## src/rtl/cs_health_monitor_if.sv

```systemverilog
// Observation bus between the coherent sampler tap and the health monitor.
// Carries the sampler req/cnt, the clear request and all health-test results.
// The monitor only listens to CSReq/CSCnt; it never drives the sampler's ack.
interface cs_health_monitor_if #(
  parameter int CSCntWidth = 16
);
  logic                  CSReq;
  logic [CSCntWidth-1:0] CSCnt;
  logic                  clearFail;
  logic                  bitOut;
  logic                  bitValid;
  logic                  gatedValid;
  logic                  rctFail;
  logic                  aptFail;
  logic                  healthy;

  // Stimulus side: drives the sampler view and the clear request.
  modport master (
    output CSReq, CSCnt, clearFail,
    input  bitOut, bitValid, gatedValid, rctFail, aptFail, healthy
  );

  // Monitor side.
  modport slave (
    input  CSReq, CSCnt, clearFail,
    output bitOut, bitValid, gatedValid, rctFail, aptFail, healthy
  );
endinterface

```

## src/rtl/cs_health_monitor.sv

```systemverilog
// Online RCT/APT health tests on the raw bit (CSCnt[0]) of each coherent-sampler sample.
// Latency: CSReq rise -> bitValid in 3-4 clk; flags/healthy update on the bitValid edge.
// No backpressure: passive observer of the sampler handshake; gatedValid qualifies bits.
module cs_health_monitor #(
  parameter int CSCntWidth   = 16,
  parameter int RCTCutoff    = 32,
  parameter int APTWindowLog = 10,
  parameter int APTCutoff    = 600
) (
  input logic                clk,
  input logic                rst,
  cs_health_monitor_if.slave bus
);

  localparam int              AW     = APTWindowLog + 1;
  localparam logic [7:0]      RctCut = 8'(RCTCutoff);
  localparam logic [AW-1:0]   AptCut = AW'(APTCutoff);
  localparam logic [AW-1:0]   WinLen = AW'(1 << APTWindowLog);
  localparam logic [AW-1:0]   AptOne = AW'(1);

  typedef enum logic {APT_IDLE, APT_WINDOW} apt_state_e;

  // Only bit 0 of the count carries entropy; the rest is observed but ignored.
  logic [CSCntWidth-1:0] cnt_w;
  logic                  unused_cnt;
  assign cnt_w      = bus.CSCnt;
  assign unused_cnt = ^cnt_w;

  logic req_meta_q, req_s_q, req_d_q;
  logic ev;
  logic bit_q, valid_q;

  logic       last_q, rct_q;
  logic [7:0] run_q;

  apt_state_e        apt_state_q;
  logic              ref_q, winfail_q, apt_q, startup_q, healthy_q;
  logic [AW-1:0]     match_q, win_q;

  logic [7:0]    run_d;
  logic          rct_set, apt_set, win_done;
  logic          ref_d, winfail_base, winfail_d;
  logic [AW-1:0] match_d, win_d;
  logic          rct_d, apt_d, startup_d;

  // Two-flop synchroniser for the RO-domain request plus a delay flop for edge detect.
  always_ff @(posedge clk or posedge rst) begin
    if (rst) begin
      req_meta_q <= 1'b0;
      req_s_q    <= 1'b0;
      req_d_q    <= 1'b0;
    end else begin
      req_meta_q <= bus.CSReq;
      req_s_q    <= req_meta_q;
      req_d_q    <= req_s_q;
    end
  end

  // One event per req rise, however long req stays high.
  assign ev = req_s_q & ~req_d_q;

  // Capture the raw bit on the event; cnt is held by the sampler until ack.
  always_ff @(posedge clk or posedge rst) begin
    if (rst) begin
      bit_q   <= 1'b0;
      valid_q <= 1'b0;
    end else begin
      valid_q <= ev;
      if (ev) bit_q <= cnt_w[0];
    end
  end

  // Candidate next values of the test state if the current bit is counted.
  always_comb begin
    run_d = 8'd1;
    if (run_q != 8'd0 && bit_q == last_q) begin
      run_d = (run_q == RctCut) ? RctCut : run_q + 8'd1;
    end
    rct_set = (run_d == RctCut);

    if (apt_state_q == APT_IDLE) begin
      ref_d        = bit_q;
      match_d      = AptOne;
      win_d        = AptOne;
      winfail_base = 1'b0;
    end else begin
      ref_d        = ref_q;
      win_d        = win_q + AptOne;
      match_d      = (bit_q == ref_q) ? match_q + AptOne : match_q;
      winfail_base = winfail_q;
    end
    apt_set   = (match_d == AptCut);
    win_done  = (win_d == WinLen);
    winfail_d = winfail_base | apt_set;

    rct_d     = rct_q | rct_set;
    apt_d     = apt_q | apt_set;
    startup_d = startup_q | (win_done & ~winfail_d);
  end

  // Repetition count test: run length of identical bits, sticky failure at the cutoff.
  always_ff @(posedge clk or posedge rst) begin
    if (rst) begin
      last_q <= 1'b0;
      run_q  <= 8'd0;
      rct_q  <= 1'b0;
    end else if (bus.clearFail) begin
      last_q <= 1'b0;
      run_q  <= 8'd0;
      rct_q  <= 1'b0;
    end else if (valid_q) begin
      last_q <= bit_q;
      run_q  <= run_d;
      rct_q  <= rct_d;
    end
  end

  // Adaptive proportion test FSM: back-to-back windows, startup passes on a clean window.
  always_ff @(posedge clk or posedge rst) begin
    if (rst) begin
      apt_state_q <= APT_IDLE;
      ref_q       <= 1'b0;
      match_q     <= '0;
      win_q       <= '0;
      winfail_q   <= 1'b0;
      apt_q       <= 1'b0;
      startup_q   <= 1'b0;
    end else if (bus.clearFail) begin
      apt_state_q <= APT_IDLE;
      ref_q       <= 1'b0;
      match_q     <= '0;
      win_q       <= '0;
      winfail_q   <= 1'b0;
      apt_q       <= 1'b0;
      startup_q   <= 1'b0;
    end else if (valid_q) begin
      ref_q       <= ref_d;
      match_q     <= match_d;
      win_q       <= win_d;
      winfail_q   <= winfail_d;
      apt_q       <= apt_d;
      startup_q   <= startup_d;
      apt_state_q <= win_done ? APT_IDLE : APT_WINDOW;
    end
  end

  // Health summary, registered alongside the flags it is derived from.
  always_ff @(posedge clk or posedge rst) begin
    if (rst) begin
      healthy_q <= 1'b0;
    end else if (bus.clearFail) begin
      healthy_q <= 1'b0;
    end else if (valid_q) begin
      healthy_q <= startup_d & ~rct_d & ~apt_d;
    end
  end

  assign bus.bitOut     = bit_q;
  assign bus.bitValid   = valid_q;
  // Uses the pre-update health, so the failing sample is judged by the old state.
  assign bus.gatedValid = valid_q & healthy_q;
  assign bus.rctFail    = rct_q;
  assign bus.aptFail    = apt_q;
  assign bus.healthy    = healthy_q;

endmodule

```

## src/flat_wrapper.sv

```systemverilog
// flat-port wrapper written by rule: the top's interface ports become plain ports
module cs_health_monitor_flat 
#(
  parameter int CSCntWidth   = 16,
  parameter int RCTCutoff    = 32,
  parameter int APTWindowLog = 10,
  parameter int APTCutoff    = 600
)
  (clk, rst, bus_CSReq, bus_CSCnt, bus_clearFail, bus_bitOut, bus_bitValid, bus_gatedValid, bus_rctFail, bus_aptFail, bus_healthy);
  cs_health_monitor_if #(.CSCntWidth(CSCntWidth)) bus_i ();
  input logic clk;
  input logic rst;
  input wire logic [$bits(bus_i.CSReq)-1:0] bus_CSReq;
  input wire logic [$bits(bus_i.CSCnt)-1:0] bus_CSCnt;
  input wire logic [$bits(bus_i.clearFail)-1:0] bus_clearFail;
  output wire logic [$bits(bus_i.bitOut)-1:0] bus_bitOut;
  output wire logic [$bits(bus_i.bitValid)-1:0] bus_bitValid;
  output wire logic [$bits(bus_i.gatedValid)-1:0] bus_gatedValid;
  output wire logic [$bits(bus_i.rctFail)-1:0] bus_rctFail;
  output wire logic [$bits(bus_i.aptFail)-1:0] bus_aptFail;
  output wire logic [$bits(bus_i.healthy)-1:0] bus_healthy;
  assign bus_i.CSReq = bus_CSReq;
  assign bus_i.CSCnt = bus_CSCnt;
  assign bus_i.clearFail = bus_clearFail;
  assign bus_bitOut = bus_i.bitOut;
  assign bus_bitValid = bus_i.bitValid;
  assign bus_gatedValid = bus_i.gatedValid;
  assign bus_rctFail = bus_i.rctFail;
  assign bus_aptFail = bus_i.aptFail;
  assign bus_healthy = bus_i.healthy;
  cs_health_monitor #(.CSCntWidth(CSCntWidth), .RCTCutoff(RCTCutoff), .APTWindowLog(APTWindowLog), .APTCutoff(APTCutoff)) u_core (.clk(clk), .rst(rst), .bus(bus_i));
endmodule
```

## config.mk

```make
export PLATFORM = asap7
export DESIGN_NAME = cs_health_monitor_flat
export DESIGN_NICKNAME = d
export VERILOG_FILES = /design/src/rtl/cs_health_monitor_if.sv /design/src/rtl/cs_health_monitor.sv /design/src/flat_wrapper.sv
export SDC_FILE = /design/constraint.sdc
export NUM_CORES = 1
export LEC_CHECK = 0
export BUFFER_PORTS_ARGS = -buffer_cell BUFx2_ASAP7_75t_R
export CAP_MARGIN = 20
export CELL_PAD_IN_SITES_DETAIL_PLACEMENT = 1
export CELL_PAD_IN_SITES_GLOBAL_PLACEMENT = 2
export CORE_MARGIN = 1
export CORE_UTILIZATION = 40
export CORNER = TC
export DETAILED_ROUTE_END_ITERATION = 8
export PLACE_DENSITY = 0.77
export SETUP_SLACK_MARGIN = 15.0
export SLEW_MARGIN = 10
export SYNTH_ARGS = -nofsm -noshare
export SYNTH_HDL_FRONTEND = slang
export SYNTH_SLANG_ARGS = --single-unit
```

## constraint.sdc

```tcl
# times in ps, capacitances in fF
create_clock -name clk -period 390 [get_ports clk]
set_input_delay 117 -clock clk [delete_from_list [all_inputs] [get_ports clk]]
set_output_delay 117 -clock clk [all_outputs]
set_load 1 [all_outputs]
```

Word-level counts from Yosys, hierarchy flattened

Cells that the tools add are included.

Add/subtract/negate cells: 3
Eq/ne operators: 7
Mux-type cells: 30
Bitwise gates (word level): 13
Reduce and logical (&&, ||, !) cells: 4

Operators by type and width:

| kind                  | number |
|---|---|
| $mux 11               | 7 |
| $mux 8                | 4 |
| $add 11x1->11 const B | 2 |
| $mux 1                | 19 |
| $eq 8x6->1 const B    | 2 |
| $eq 11x10->1 const B  | 1 |
| $eq 11x11->1 const B  | 1 |
| $add 8x1->8 const B   | 1 |
| $reduce_bool 8->1     | 1 |
| $and 1x1->1           | 5 |
| $not 1->1             | 4 |
| $or 1x1->1            | 4 |
| $eq 1x1->1            | 2 |
| $ne 2x2->1 const B    | 1 |
| $reduce_and 2->1      | 1 |
| $reduce_bool 2->1     | 1 |
| $logic_and 1x1->1     | 1 |

Bits in registers: 43
Bits of input ports: 20
Output and inout port bits: 6
Word-level logic and storage cells: 73

Longest topological paths before layout

Gate-level depths: netlist of the first run.

Depth after elaboration: 12
Gate-level depth with buffers: 7
Gate-level depth less buffers: 6

Least setup slack after synthesis of the first run

Ideal clock, no wire load.

Path kind: input-to-reg
Start: input port bus_clearFail
End: register u_core.win_q[8]
Setup time: 18.8 ps
Arrival: 317.2 ps
Required time: 371.2 ps
Path slack: 54.0 ps
Stages on the path: 6
Path buffers: 0
Cell sequence: INVx1 -> AO21x1 -> OR4x1 -> OR4x1 -> XOR2x2 -> AND2x2

Cells in the longest elaborated chain, start to end: 1
Elaborated cells between the ends (all ways): 2
Classes of those cells: 1 x mux; 1 x reduce/logical

Ends and longest elaborated chain:

| item                                         | RTL line                 | source |
|---|---|---|
| start: declaration                           | flat_wrapper.sv:15       | `input wire logic [$bits(bus_i.clearFail)-1:0] bus_clearFail;` |
| $mux 11 or $reduce_bool 2->1 (tied branches) | n/a                      |  |
| end signal: assignment                       | cs_health_monitor.sv:139 | `win_q <= win_d;` |
| end: declaration                             | cs_health_monitor.sv:38  | `logic [AW-1:0] match_q, win_q;` |

Parallel ways exist; a longest one is shown, timed or not.
A chain may end at the register's enable or synchronous reset.

Final worst setup path of the first run

Start: register u_core.valid_q (netlist: u_core.bus.bitValid)
End: output port bus_bitValid

RTL lines:

| item                     | RTL line                | source |
|---|---|---|
| start: declaration       | cs_health_monitor.sv:31 | `logic bit_q, valid_q;` |
| start signal: assignment | cs_health_monitor.sv:68 | `valid_q <= ev;` |
| end: declaration         | flat_wrapper.sv:17      | `output wire logic [$bits(bus_i.bitValid)-1:0] bus_bitValid;` |

No word-level cell between the ends.

==> results of run 1 <==
-- worst max path at each step --
| stage | endpoint | cells after the start | slack (ps) |
|---|---|---|---|
| 3_5_place_dp | u_core.win_q[8]$_DFFE_PP0P_ | 7 | 27 |
| 6_report | bus_bitValid | 3 | 44 |
| 5_1_grt | bus_bitValid | 3 | 35 |
| 4_1_cts | bus_bitValid | 3 | 45 |
| 3_3_place_gp | u_core.win_q[8]$_DFFE_PP0P_ | 7 | 28 |
| 2_1_floorplan | u_core.win_q[8]$_DFFE_PP0P_ | 6 | 54 |
-- registers in the layout (all words and copies together) (netlist names) --
signal / cells
u_core.bus.aptFail: 1
u_core.apt_state_q: 1
u_core.bus.rctFail: 1
u_core.run_q: 8
u_core.winfail_q: 1
u_core.startup_q: 1
u_core.last_q: 1
u_core.bus.bitOut: 1
u_core.bus.bitValid: 1
u_core.req_s_q: 1
u_core.bus.healthy: 1
u_core.match_q: 11
u_core.req_d_q: 1
u_core.ref_q: 1
u_core.req_meta_q: 1
u_core.win_q: 11
-- routing by layer --
layer / part of all wire / up-vias / routed length (um)
M1: - / 977 / -
M2: 0.41 / 1470 / 302
M3: 0.52 / 65 / 381
M4: 0.041 / 15 / 30
M5: 0.019 / 0 / 14
M6: 0 / 0 / 0
M7: 0 / - / 0
-- final cells by class --
class | instances | area (um^2)
well taps | 70 | 2.04
clock buffers | 5 | 0.365
multi-input cells | 170 | 17.8
repair buffers | 20 | 1.60
clock inverters | 3 | 0.233
flip-flops and latches | 43 | 16.3
tie cells | 43 | 1.88
fillers | 633 | 48.2
inverters | 33 | 1.44
-- cell families after synthesis --
kind of cell	after synthesis	share of synthesized area
AO/OA/AOI/OAI	68	0.206
flip-flops	43	0.448
XOR/XNOR	10	0.0445
buffers and inverters	44	0.0617
other	1	0.00120
AND/OR/NAND/NOR	92	0.239
-- synthesized netlist by cell type --
| library cell | n | share of area |
|---|---|---|
| INVx1 | 33 | 0.040 |
| AOI21x1 | 7 | 0.022 |
| OA22x2 | 1 | 0.0040 |
| XOR2x2 | 6 | 0.026 |
| XNOR2x2 | 3 | 0.013 |
| OA211x2 | 6 | 0.019 |
| NAND2x1 | 11 | 0.026 |
| OA21x2 | 18 | 0.051 |
| AND3x1 | 7 | 0.017 |
| NOR2x1 | 15 | 0.036 |
| OR5x1 | 2 | 0.0064 |
| OR2x2 | 3 | 0.0072 |
| OAI22x1 | 2 | 0.0080 |
| BUFx2 | 11 | 0.022 |
| DFFASRHQNx1 | 43 | 0.45 |
| AO22x1 | 3 | 0.011 |
| TIEHIx1 | 1 | 0.0012 |
| OR4x2 | 2 | 0.0064 |
| XNOR2x1 | 1 | 0.0048 |
| AO21x1 | 13 | 0.031 |
| OR3x1 | 12 | 0.029 |
| OAI21x1 | 12 | 0.038 |
| OR4x1 | 17 | 0.048 |
| NAND3x1 | 1 | 0.0044 |
| OR3x2 | 1 | 0.0028 |
| AND2x2 | 12 | 0.029 |
| AO32x1 | 5 | 0.016 |
| AOI211x1 | 1 | 0.0048 |
| AND4x1 | 6 | 0.017 |
| AND5x1 | 3 | 0.0096 |
-- per-stage QoR --
stage	total power [mW]	hold slack [ps]	worst slack [ps]	area (um^2)
3_3_place_gp	0.120	48.2	27.9	41.0
6_report	0.181	46.8	44.2	41.6
3_5_place_dp	0.120	50.3	26.7	41.0
5_1_grt	0.188	47.0	34.6	41.6
2_1_floorplan	0.113	46.6	54.0	38.2
4_1_cts	0.182	48.5	44.6	41.6
-- critical path: cells and delay by family, from the launching register on --
kind,cells,cell delay (ps)
flops,1,70
buf+inv,3,95
-- where the power goes --
part / internal, mW / switching [mW] / total, mW
Combinational: 0.0130 / 0.0223 / 0.0354
Clock: 0.0166 / 0.0468 / 0.0634
Sequential: 0.0791 / 0.00270 / 0.0818
==> run_results.csv, run 1 <==
group,metric,value,unit
run,drv_cap,0,
cells_and_area,syn2layout_area_growth,14.5,%
timing,finalHoldViolCount,0,
setup_path,critPathCaptureType,"output port",
setup_path,cp-startpoint,"u_core.bus.bitValid$_DFF_PP0_",
synth,synthDistinctLibCells,30,
clocking,cts_buffer_depth,2,
route,routed_wl,728,um
floorplanning,die-area,133,um^2
route,post_drt_via_cell_ratio,6.53,
route,drt-initial-drc-count,38,
setup_path,cp.arrival,229,ps
route,drt_pass1_iterations,2,
setup_path,path_class,"reg2out",
min_path,min_path_type,"reg2reg",
clocking,htreeDepth,2,
synth,yosys_warnings,1,
clocking,cts_root_buf,"BUFx2",
route,drc_errors,0,
place,dpl.hpwl,511,um
setup_path,reg2reg_to,"u_core.match_q[9]$_DFFE_PP0P_",
setup_path,crit_chain,"BUFx3 -> INVx1 -> BUFx2",
setup_path,worst-r2r-cell-count,6,
timing,tightest_slew,141,ps
place,io_buffer_count,10,
power,ir_drop,1250,uV
timing,setup-tns-final,0,ps
global_route,grt_max_degree,44,
timing,period_share,0.887,
global_route,grt_util_m4,0.0146,
floorplanning,die_h,11.5,um
global_route,top_usage_layer,"M2",
clocking,cts_tree,"done",
cells_and_area,final_cell_mix,"43 x DFFASRHQNx1, 43 x TIEHIx1, 33 x INVx1",
floorplanning,floorplan.initialDensity,0.405,
min_path,hold_end,"u_core.req_s_q$_DFF_PP0_",
timing,final.setup_skew,6.29,ps
cells_and_area,antenna_cells,0,
global_route,m3_usage,0.148,
clocking,cts.sinks,43,
run_status,status,"complete, no violations",
setup_path,r2r_slack,45,ps
clocking,clk_pin_slew_worst_paths,44,ps
timing,setup_viol,0,
min_path,hold_depth,1,
floorplanning,core,89.8,um^2
clocking,clock_latency,57,ps
global_route,grt_pass1_wl,1200,um
global_route,grt_use_m2,0.160,
clocking,cts_setup_buffers,0,
clocking,holdBufCountCts,0,
synth,synth_cells,258,
clocking,cts_made_buffers,5,
route,antenna_left,0,
global_route,track_usage,0.0700,
setup_path,cpMaxStageDelayCell,"DFFASRHQNx1",
route,vias,2527,
setup_path,cp.required,273,ps
synth,synth_area,36.4,um^2
cells_and_area,drive_above_1_share,0.252,
global_route,grt_pass1_vias,2435,
floorplanning,fp-row-count,35,
clocking,post_cts_resized,0,
place,globalplace.congestion,0.508,
place,dp_cells,379,
setup_path,cp_max_fo,27,
setup_path,reg2reg_from,"u_core.match_q[2]$_DFFE_PP0P_",
cells_and_area,instances_no_fill,387,
timing,slew_headroom,0.558,
cells_and_area,final_util,0.464,
power,p_per_area,4340,nW/um^2
power,power.leakage,28.7,nW
timing,slew_violations,0,
synth,avgSynthCellArea,0.141,um^2
route,wl_per_cell,1.88,um
setup_path,start_kind,"flip-flop",
synth,ys_seq_area_frac,0.448,
floorplanning,die-width,11.5,um
global_route,grt-ovfl-total,0,
timing,rsz0062_at_grt,"no",
synth,synth_seq_cells,43,
cells_and_area,final_nets,336,
setup_path,cpPeakStageDelay,70,ps
timing,fmax,2890,MHz
min_path,hold_start,"u_core.req_meta_q$_DFF_PP0_",
floorplanning,io_pins,26,
timing,period_needed,346,ps
Note: power is estimated with default switching activity, not from simulation.
==> inputs of run 2 (changes only) <==
--- a/config.mk
+++ b/config.mk
@@ -14,6 +14,7 @@
 export CORNER = TC
 export DETAILED_ROUTE_END_ITERATION = 8
 export PLACE_DENSITY = 0.77
+export RECOVER_POWER = 25
 export SETUP_SLACK_MARGIN = 15.0
 export SLEW_MARGIN = 10
 export SYNTH_ARGS = -nofsm -noshare
==> run 2 against run 1 <==
Via count is essentially flat. Count of clock-buffer cells in the layout is the same. Utilization is essentially flat. Sequential share of layout area is essentially flat. Non-clock buffer count is the same. Clock power is essentially flat. Setup slack is essentially flat. Critical path depth is the same. Critical path type unchanged. Critical endpoint unchanged. Largest power group unchanged.
==> run_results.csv, run 2 (same netlist as run 1, synthesis figures left out) <==
group,metric,value,unit
setup_path,cpMaxStageDelayCell,"DFFASRHQNx1",
timing,setup_viol,0,
floorplanning,die_h,11.5,um
setup_path,cp_max_fo,27,
cells_and_area,multiInputGateArea,17.8,um^2
cells_and_area,syn2layout_area_growth,14.5,%
timing,period_share,0.887,
clocking,htreeDepth,2,
setup_path,critPathCaptureType,"output port",
cells_and_area,final_cell_mix,"43 x DFFASRHQNx1, 43 x TIEHIx1, 33 x INVx1",
global_route,grt_max_degree,44,
clocking,cts_buffer_depth,2,
timing,slew_violations,0,
cells_and_area,drive_above_1_share,0.252,
timing,fin_ws,44.1,ps
route,m4_wirelength,30,um
route,post_drt_via_cell_ratio,6.52,
power,ir_drop,1250,uV
timing,final.setup_skew,6.15,ps
floorplanning,core,89.8,um^2
cells_and_area,top_regs,"u_core.match_q x11, u_core.win_q x11, u_core.run_q x8",
cells_and_area,instances_no_fill,387,
cells_and_area,nFillCells,634,
timing,rsz0062_at_grt,"no",
floorplanning,fp-row-count,35,
cells_and_area,final_nets,336,
power,total_power,0.180,mW
clocking,clk_pin_slew_worst_paths,44,ps
floorplanning,die-width,11.5,um
floorplanning,floorplan.initialDensity,0.405,
timing,fmax,2890,MHz
route,antenna_left,0,
min_path,min_path_type,"reg2reg",
global_route,track_usage,0.0700,
clocking,holdBufCountCts,0,
run,drv_cap,0,
place,globalplace.congestion,0.508,
place,io_buffer_count,10,
setup_path,critPathTopFamily,"buffers and inverters",
cells_and_area,regArea,16.3,um^2
timing,setup-tns-final,0,ps
clocking,post_cts_resized,0,
route,vias,2525,
cells_and_area,antenna_cells,0,
route,routed_wl,729,um
place,dp_cells,379,
setup_path,crit_chain,"BUFx3 -> INVx1 -> BUFx2",
route,drt_pass1_iterations,2,
setup_path,cp.required,273,ps
clocking,cts_made_buffers,5,
route,drt-initial-drc-count,38,
route,drc_errors,0,
place,post-place-ws,26.7,ps
clocking,cts_root_buf,"BUFx2",
global_route,grt_pass1_vias,2435,
setup_path,cpPeakStageDelay,70,ps
timing,finalHoldViolCount,0,
clocking,cts.sinks,43,
setup_path,start_kind,"flip-flop",
power,p_per_area,4330,nW/um^2
setup_path,path_class,"reg2out",
timing,tightest_slew,194,ps
global_route,grt_pass1_wl,1200,um
floorplanning,die-area,133,um^2
clocking,cts_tree,"done",
global_route,grt-ovfl-total,0,
clocking,cts_setup_buffers,0,
route,m2_length,303,um
floorplanning,io_pins,26,
clocking,clock_latency,57,ps
route,wl_per_cell,1.88,um
place,dpl.hpwl,511,um
setup_path,cp.arrival,229,ps
timing,slew_headroom,0.393,
route,m3_length,381,um
setup_path,crit_buf_inv,3,
timing,period_needed,346,ps
run_status,status,"complete, no violations",
power,power.leakage,28.7,nW
## run 2: power breakdown
part | total, mW | internal [mW] | switching, mW
Combinational | 0.0353 | 0.0129 | 0.0224
Clock | 0.0633 | 0.0166 | 0.0467
Sequential | 0.0818 | 0.0791 | 0.00270
## run 2: through the flow
| step | hold slack, ps | utilization | instance area (um^2) |
|---|---|---|---|
| 4_1_cts | 48.5 | 0.464 | 41.6 |
| 3_3_place_gp | 48.2 | 0.457 | 41.0 |
| 3_5_place_dp | 50.3 | 0.457 | 41.0 |
| 6_report | 46.7 | 0.463 | 41.6 |
| 2_1_floorplan | 46.6 | - | 38.2 |
| 5_1_grt | 47.0 | 0.463 | 41.6 |
## run 2: cell type report
type,instances,area share
clock buffers,5,0.00876
clock inverters,3,0.00560
inverters,33,0.0347
multi-input cells,170,0.427
flip-flops and latches,43,0.392
well taps,70,0.0490
tie cells,43,0.0452
repair buffers,20,0.0382
## run 2: routing by layer
layer,share of wire,track usage
M3,0.52,0.148
M4,0.041,0.0146
M7,0,0
M2,0.42,0.160
M6,0,0
M5,0.019,0.0170
## run 2: worst reg2reg max path, stage delays in order, from the launching register on
cell and delay, ps:
DFFASRHQNx1 88, OR4x1 46, OR4x2 59, OR3x2 50, OR4x2 48, AO21x1 24
AOI21x1 11
## run 2: worst paths after layout
kind,from,end,slack [ps],depth (start not counted)
hold reg to reg,u_core.req_meta_q$_DFF_PP0_,u_core.req_s_q$_DFF_PP0_,47,1
min in group asynchronous,rst,u_core.req_meta_q$_DFF_PP0_,115,3
hold / removal,u_core.req_meta_q$_DFF_PP0_,u_core.req_s_q$_DFF_PP0_,47,1
max in group asynchronous,rst,u_core.match_q[2]$_DFFE_PP0P_,232,3
setup reg to reg,u_core.match_q[2]$_DFFE_PP0P_,u_core.match_q[9]$_DFFE_PP0P_,45,6
setup / recovery,u_core.bus.bitValid$_DFF_PP0_,bus_bitValid,44,3
==> inputs of run 3 (changes only) <==
--- a/config.mk
+++ b/config.mk
@@ -9,11 +9,12 @@
 export CAP_MARGIN = 20
 export CELL_PAD_IN_SITES_DETAIL_PLACEMENT = 1
 export CELL_PAD_IN_SITES_GLOBAL_PLACEMENT = 2
+export CORE_ASPECT_RATIO = 0.5
 export CORE_MARGIN = 1
 export CORE_UTILIZATION = 40
 export CORNER = TC
 export DETAILED_ROUTE_END_ITERATION = 8
-export PLACE_DENSITY = 0.77
+export PLACE_DENSITY_LB_ADDON = 0.1
 export RECOVER_POWER = 25
 export SETUP_SLACK_MARGIN = 15.0
 export SLEW_MARGIN = 10
==> run 3 against run 2 <==
Count of clock-buffer cells in the layout unchanged. Register-to-register slack improved by 7 ps. Sequential cell count did not move. First-iteration DRC count is 58% higher. Sequential share of layout area is 0.67 points higher. Die area is 1.7% higher. Final area shrank 1.7%. Global-route usage decreased by 0.14 points. Critical path depth stayed put. Sequential power rose by 2%.
==> run_results.csv, run 3 (same netlist as run 1, synthesis figures left out) <==
group,metric,value,unit
route,routed_wl,731,um
global_route,grt_pass1_wl,1190,um
setup_path,r2r_slack,51,ps
global_route,grt_max_degree,44,
route,drc_errors,0,
timing,period_share,0.882,
setup_path,start_kind,"flip-flop",
cells_and_area,nFillCells,580,
route,post_drt_via_cell_ratio,7.19,
route,antenna_left,0,
timing,slew_violations,0,
power,p_per_area,4750,nW/um^2
clocking,holdBufCountCts,0,
timing,fmax,2910,MHz
clocking,cts.sinks,43,
setup_path,cp.arrival,227,ps
setup_path,cp_max_fo,27,
clocking,post_cts_resized,0,
clocking,cts_made_buffers,5,
clocking,cts_setup_buffers,0,
timing,setup_viol,0,
place,globalplace.congestion,0.559,
cells_and_area,final_nets,333,
clocking,clk_pin_slew_worst_paths,28,ps
clocking,cts_tree,"done",
floorplanning,die-area,135,um^2
clocking,cts_root_buf,"BUFx4",
clocking,htreeDepth,2,
route,drt_pass1_iterations,4,
place,dpl.hpwl,511,um
route,drt-initial-drc-count,60,
route,vias,2604,
cells_and_area,top_regs,"u_core.match_q x11, u_core.win_q x11, u_core.run_q x8",
place,dp_cells,354,
global_route,grt-ovfl-total,0,
timing,final.setup_skew,3.77,ps
cells_and_area,drive_above_1_share,0.245,
route,wl_per_cell,2.02,um
clocking,clock_latency,59,ps
cells_and_area,antenna_cells,0,
timing,setup-tns-final,0,ps
cells_and_area,syn2layout_area_growth,12.5,%
timing,fin_ws,45.9,ps
power,power.leakage,28.6,nW
floorplanning,floorplan.initialDensity,0.417,
power,ir_drop,1550,uV
floorplanning,die_h,8.74,um
floorplanning,die-width,15.5,um
place,post-place-ws,30.3,ps
floorplanning,fp-row-count,24,
setup_path,critPathCaptureType,"output port",
timing,rsz0062_at_grt,"no",
place,io_buffer_count,10,
setup_path,path_class,"reg2out",
cells_and_area,instances_no_fill,362,
run_status,status,"complete, no violations",
global_route,grt_pass1_vias,2422,
floorplanning,core,87.1,um^2
run,drv_cap,0,
global_route,track_usage,0.0686,
timing,finalHoldViolCount,0,
floorplanning,io_pins,26,
setup_path,cp.required,273,ps
timing,period_needed,344,ps
timing,slew_headroom,0.382,
min_path,min_path_type,"reg2reg",
clocking,cts_buffer_depth,2,
cells_and_area,final_cell_mix,"43 x DFFASRHQNx1, 43 x TIEHIx1, 33 x INVx1",
timing,tightest_slew,198,ps
==> run 3: worst paths after layout <==
check	startpoint	end	cells past startpoint
max	u_core.bus.bitValid$_DFF_PP0_	bus_bitValid	3
max reg2reg	u_core.match_q[2]$_DFFE_PP0P_	u_core.match_q[9]$_DFFE_PP0P_	6
min in group asynchronous	rst	u_core.req_meta_q$_DFF_PP0_	3
min	u_core.req_meta_q$_DFF_PP0_	u_core.req_s_q$_DFF_PP0_	1
min reg2reg	u_core.req_meta_q$_DFF_PP0_	u_core.req_s_q$_DFF_PP0_	1
max in group asynchronous	rst	u_core.run_q[5]$_DFFE_PP0P_	3
==> run 3: stage by stage <==
step	util	power, mW	instance area, um^2	hold slack, ps
floorplan	-	0.113	38.2	46.6
global placement	0.461	0.119	40.1	47.1
detailed placement	0.461	0.119	40.1	48.0
CTS	0.470	0.197	40.9	46.9
global route	0.470	0.203	40.9	48.8
finish	0.470	0.194	40.9	46.1
==> run 3: layout make-up <==
type	count	area, um^2	area share
Sequential cell	43	16.3	0.398
Multi-Input combinational cell	170	17.8	0.434
Timing Repair Buffer	17	1.33	0.0324
Tie cell	43	1.88	0.0460
Clock buffer	5	0.510	0.0125
Clock inverter	3	0.292	0.00713
Inverter	33	1.44	0.0353
Tap cell	48	1.40	0.0342
==> run 3: worst max-delay path, cell delays in order (launching register included) <==
cell,delay (ps)
DFFASRHQNx1,65
BUFx3,48
INVx1,22
BUFx2,25
==> run 3: power by group <==
part	total (mW)	internal, mW	switching (mW)
combinational	0.0329	0.0120	0.0209
clock	0.0778	0.0279	0.0498
sequential	0.0836	0.0795	0.00410
total	0.194	0.119	0.0748
==> run 3: routing by layer <==
layer,wire (um),part of all wire,vias to the layer above,track usage
M1,-,-,970,-
M7,0,0,-,0
M6,0,0,0,0
M4,37,0.051,20,0.0221
M5,13,0.018,0,0.0150
M3,358,0.49,100,0.134
M2,321,0.44,1514,0.162
